--- config.mk ---
export PLATFORM = ihp-sg13g2
export DESIGN_NAME = retire_trace_tx
export DESIGN_NICKNAME = d
export VERILOG_FILES = /design/src/rtl/retire_trace_tx.sv
export SDC_FILE = /design/constraint.sdc
export NUM_CORES = 1
export LEC_CHECK = 0
export BUFFER_PORTS_ARGS = -buffer_cell sg13g2_buf_2
export CAP_MARGIN = 10
export CORE_UTILIZATION = 60
export CTS_CLUSTER_DIAMETER = 50
export CTS_CLUSTER_SIZE = 6
export DETAILED_ROUTE_END_ITERATION = 10
export PLACE_DENSITY = 0.89
export SYNTH_ARGS = -nofsm -noshare
export SYNTH_HDL_FRONTEND = slang
export SYNTH_SLANG_ARGS = --single-unit
--- constraint.sdc ---
create_clock -name clk -period 3.5 [get_ports clk]
set_clock_uncertainty 0.15 [all_clocks]
set_input_delay 0 -clock clk [delete_from_list [all_inputs] [get_ports clk]]
set_output_delay 0 -clock clk [all_outputs]
set_load 0.05 [all_outputs]
--- src/rtl/retire_trace_tx.sv ---
// retire_trace_tx: captures one record per retired instruction into a small
// FIFO and presents it on a valid/ready trace port. Records that arrive while
// the FIFO is full and not draining are dropped and counted, and the
// sequence number is only advanced for records that are actually stored.
module retire_trace_tx #(
  parameter int DEPTH = 4
) (
  input  logic        clk,
  input  logic        reset,
  input  logic        ret_valid,
  input  logic [31:0] ret_pc,
  input  logic [31:0] ret_instr,
  input  logic        ret_is_r,
  input  logic        ret_is_i,
  input  logic        ret_is_j,
  input  logic        ret_wr_en,
  input  logic [4:0]  ret_wr_reg,
  input  logic [31:0] ret_wr_data,
  input  logic        clr_stat,
  output logic        trc_valid,
  input  logic        trc_ready,
  output logic [31:0] trc_pc,
  output logic [31:0] trc_instr,
  output logic [1:0]  trc_type,
  output logic        trc_wr_en,
  output logic [4:0]  trc_wr_reg,
  output logic [31:0] trc_wr_data,
  output logic [15:0] trc_seq,
  output logic        stall_req,
  output logic        overflow,
  output logic [7:0]  drop_cnt
);

  localparam int PW = $clog2(DEPTH);
  localparam int CW = PW + 1;

  typedef struct packed {
    logic [31:0] pc;
    logic [31:0] instr;
    logic [1:0]  rtype;
    logic        wr_en;
    logic [4:0]  wr_reg;
    logic [31:0] wr_data;
    logic [15:0] seq;
  } rec_t;

  // Storage has no reset: the head is masked whenever the FIFO is empty.
  rec_t mem_q [DEPTH];

  logic [PW-1:0] wr_ptr_q, wr_ptr_d;
  logic [PW-1:0] rd_ptr_q, rd_ptr_d;
  logic [CW-1:0] count_q, count_d;
  logic [15:0]   seq_q, seq_d;
  logic          overflow_q, overflow_d;
  logic [7:0]    drop_cnt_q, drop_cnt_d;

  logic full, pop, push, drop;
  rec_t new_rec;
  rec_t head_rec;

  assign full = (count_q == CW'(DEPTH));
  assign pop  = (count_q != '0) && trc_ready;
  // A pop frees the slot on the same edge, so a full FIFO can still accept.
  assign push = ret_valid && (!full || pop);
  assign drop = ret_valid && full && !pop;

  // Build the record for the retiring instruction (r0 writes are suppressed).
  always_comb begin
    new_rec       = '0;
    new_rec.pc    = ret_pc;
    new_rec.instr = ret_instr;
    if (ret_is_r)      new_rec.rtype = 2'b01;
    else if (ret_is_i) new_rec.rtype = 2'b10;
    else if (ret_is_j) new_rec.rtype = 2'b11;
    else               new_rec.rtype = 2'b00;
    new_rec.wr_en = ret_wr_en && (ret_wr_reg != 5'd0);
    if (new_rec.wr_en) begin
      new_rec.wr_reg  = ret_wr_reg;
      new_rec.wr_data = ret_wr_data;
    end
    new_rec.seq = seq_q;
  end

  // Next-state for pointers, occupancy, sequence number and drop statistics.
  always_comb begin
    wr_ptr_d   = wr_ptr_q;
    rd_ptr_d   = rd_ptr_q;
    count_d    = count_q;
    seq_d      = seq_q;
    overflow_d = overflow_q;
    drop_cnt_d = drop_cnt_q;
    if (push) begin
      wr_ptr_d = wr_ptr_q + PW'(1);
      seq_d    = seq_q + 16'd1;
    end
    if (pop) begin
      rd_ptr_d = rd_ptr_q + PW'(1);
    end
    case ({push, pop})
      2'b10:   count_d = count_q + CW'(1);
      2'b01:   count_d = count_q - CW'(1);
      default: count_d = count_q;
    endcase
    // Clearing takes priority over a drop on the same edge.
    if (clr_stat) begin
      overflow_d = 1'b0;
      drop_cnt_d = 8'd0;
    end else if (drop) begin
      overflow_d = 1'b1;
      if (drop_cnt_q != 8'hFF) drop_cnt_d = drop_cnt_q + 8'd1;
    end
  end

  // Control state register with asynchronous active-low reset.
  always_ff @(posedge clk or negedge reset) begin
    if (!reset) begin
      wr_ptr_q   <= '0;
      rd_ptr_q   <= '0;
      count_q    <= '0;
      seq_q      <= '0;
      overflow_q <= 1'b0;
      drop_cnt_q <= '0;
    end else begin
      wr_ptr_q   <= wr_ptr_d;
      rd_ptr_q   <= rd_ptr_d;
      count_q    <= count_d;
      seq_q      <= seq_d;
      overflow_q <= overflow_d;
      drop_cnt_q <= drop_cnt_d;
    end
  end

  // Record storage write; when full, the slot written is the one being popped.
  always_ff @(posedge clk) begin
    if (push) mem_q[wr_ptr_q] <= new_rec;
  end

  assign head_rec = (count_q != '0) ? mem_q[rd_ptr_q] : '0;

  assign trc_valid   = (count_q != '0);
  assign trc_pc      = head_rec.pc;
  assign trc_instr   = head_rec.instr;
  assign trc_type    = head_rec.rtype;
  assign trc_wr_en   = head_rec.wr_en;
  assign trc_wr_reg  = head_rec.wr_reg;
  assign trc_wr_data = head_rec.wr_data;
  assign trc_seq     = head_rec.seq;
  assign stall_req   = (count_q >= CW'(DEPTH - 1));
  assign overflow    = overflow_q;
  assign drop_cnt    = drop_cnt_q;

endmodule

==> impl_metrics.toml <==
[setup_path]
path_buf_inv = 6
critPathLaunch = "count_q[1]"
crit_top_cell = "buf_1"
critPathLaunchType = "register"
r2r_start = "count_q[1]"
arrival_ns = 2.30
worstSetupEndpointType = "output port"
crit_family = "buffers and inverters"
path_class = "register to output port"
critPathMaxFanout = 8
required_ns = 3.35
cp.depth = 8
slowest_delay_ns = 0.48
r2r_cells = 9
path_cells = "buf_1 -> nor3_1 -> buf_8 -> buf_1 -> buf_2 -> buf_1 -> nor2b_1 -> buf_2"
cp_slowest_cell = "nor3_1"

[final_layout]
fin_cells = 2748
layout-drive-gt1-share_pct = 13.4
diodes = 0
multi_input_area_um2 = 16000
area_growth_pct = 29.9
seqCellArea_um2 = 25100
final_common_cell = "dfrbpq_1"
num-fill-cells = 2204
finalNetCount = 2837
mostFrequentLayoutCells = "dfrbpq_1 (512), tiehi (480), mux2_1 (366)"

[clock_network]
worstSkewPairLatency_ns = 0.41
clkTransAtPathRegs_ns = 0.02
cts_resized = 0
htree_levels = 4
cts.path.max_buffers = 3
cts-root-buf = "buf_8"
cts_buffers = 108
cts_tree = "built"
cts_sinks = 512

[run]
maxCapViolations = 0

[sta]
final.setup.tns_ns = 0
max-slew-margin-rel_pct = 77.2
maxSlewViolCount = 0
hold_slack_ns = 0.0390
rsz0062_at_grt = "no"
finalCriticalPeriod_ns = 2.45
hold_viol_final = 0
setup_violations = 0
drv_fanout = 1
max_freq_mhz = 408
period_share_pct = 70.1
layout_setup_ws_ns = 1.05
tightest_slew_ns = 0.572

[grt]
antenna_found_initial = 0
grt_pass1_vias = 17900
grt_usage_pct = 13.0
grt_overflow = 0
grt_max_degree = 17
grt_pass1_wl_um = 140000

[synthesis]
seq_area_frac_synth_pct = 58.1
synth-seq-cells = 512
yosys_warnings = 1
synth_area_um2 = 43100
ys_types = 31
avgSynthCellArea_um2 = 25.2
syn_inst = 1715

[status]
outcome = "finished, violations left"
violations = "fanout limit"

[place]
gp_congestion = 0.530
dp.cells = 2461
dp_hpwl_um = 58700
place_ws_ns = 1.47
portBuffers = 240

[routing]
ant_nets = 0
drcViolationCount = 0
vias = 17100
wirelength_um = 93500
first_pass_iters = 5
viasPerCell = 6.23
initialDrtViolationCount = 1142
post_drt_wl_per_cell_um = 34.0

[floorplan]
design.core.area_um2 = 70900
die_y_um = 303
rows = 70
tap_cells = 0
io_pins = 241
die_area_um2 = 91900
start_util_pct = 60.9
die_w_um = 303

[pwr]
ir_drop_mv = 9.00
leakage_nw = 1500
p_per_area_nw_per_um2 = 506
total_power_mw = 28.3

[hold_path]
hold_path_depth = 3
worstHoldPathType = "input port to register"
hp-start = "ret_pc[0]"
==> power by group <==
group / switching, mW / total, mW / internal [mW]
Combinational: 4.69 / 9.04 / 4.35
Sequential: 1.09 / 12.5 / 11.4
Clock: 2.05 / 6.79 / 4.73
Total: 7.83 / 28.3 / 20.5
==> synth_stat cells <==
master / count / area (um^2)
a21o_1: 5 / 63.5
nand3_1: 10 / 90.7
buf_8: 9 / 212
buf_1: 55 / 399
nand3b_1: 4 / 50.8
a21oi_1: 11 / 99.8
xor2_1: 1 / 14.5
xnor2_1: 18 / 261
dfrbpq_1: 512 / 25100
nand2b_1: 1 / 9.07
buf_4: 31 / 450
tiehi: 1 / 7.26
or3_1: 1 / 12.7
nand2_1: 164 / 1190
buf_2: 52 / 472
and3_1: 1 / 12.7
mux4_1: 120 / 4570
a221oi_1: 1 / 14.5
inv_1: 17 / 92.5
o21ai_1: 123 / 1120
nor3_1: 8 / 72.6
and4_1: 5 / 72.6
nor2_2: 1 / 10.9
nor2b_2: 1 / 12.7
and2_1: 39 / 354
buf_16: 9 / 408
nor2b_1: 125 / 1130
nor2_1: 12 / 87.1
nor4_1: 1 / 10.9
mux2_1: 366 / 6640
nand4_1: 11 / 120
==> cell type report <==
cell class | instances | area share [%]
Tie cell | 480 | 6.22
Clock inverter | 15 | 0.178
Sequential cell | 512 | 44.8
Multi-Input combinational cell | 1029 | 28.6
Inverter | 17 | 0.165
Clock buffer | 116 | 9.24
Timing Repair Buffer | 579 | 10.8
==> metrics by stage <==
| step | area (um^2) | utilization, % |
|---|---|---|
| 2_1_floorplan | 46600 | - |
| 4_1_cts | 56000 | 79.0 |
| 3_5_place_dp | 48200 | 68.0 |
| 3_3_place_gp | 48200 | 68.0 |
| 5_1_grt | 56000 | 79.1 |
| 6_report | 56000 | 79.1 |
==> tightest hold or removal path, cell delays in order <==
cell and delay (ns):
dlygate4sd3_1 0.34, buf_2 0.10, mux2_1 0.10
==> layer usage <==
| metal | vias to the layer above | GRT usage, % | wire length (um) |
|---|---|---|---|
| Metal1 | 8198 | - | - |
| Metal2 | 8265 | 35.6 | 52800 |
| Metal3 | 645 | 17.5 | 35700 |
| Metal4 | 4 | 0.737 | 5040 |
| Metal5 | - | 0 | 10 |
==> path summary, 6_finish.rpt <==
kind                                 endpoint  slack [ns]
worst max-delay path            trc_instr[21]        1.05
worst min-delay path             mem_q[3][88]        0.04
worst max register to register   mem_q[1][31]        1.40
worst min register to register   mem_q[1][42]        0.13
max in group asynchronous            seq_q[9]        2.22
min in group asynchronous         drop_cnt[6]        0.06
==> sequential cells by signal, summed over array words and instances, names as in the netlist <==
| signal | count |
|---|---|
| mem_q | 480 |
| drop_cnt | 8 |
| count_q | 3 |
| rd_ptr_q | 2 |
| wr_ptr_q | 2 |
| overflow | 1 |
| seq_q | 16 |
==> timing repair <==
item                      4_1_cts  5_1_grt
hold buffers                  153        3
hold endpoints to repair      448        5
setup buffers                   0        0
==> logic make-up (layout without fill, tap and decap cells) <==
group                     after synthesis  after routing  share of synthesized area (%)
AOI/OAI and AO/OA                     140            140                           3.00
xor gates and xnor gates               19             19                          0.639
buffers and inverters                 173            727                           4.71
DFF                                   512            512                           58.1
muxes                                 486            486                           26.0
other                                   1            480                         0.0168
and+or+nand+nor                       384            384                           7.51
Power figures use the tool's default switching activity.
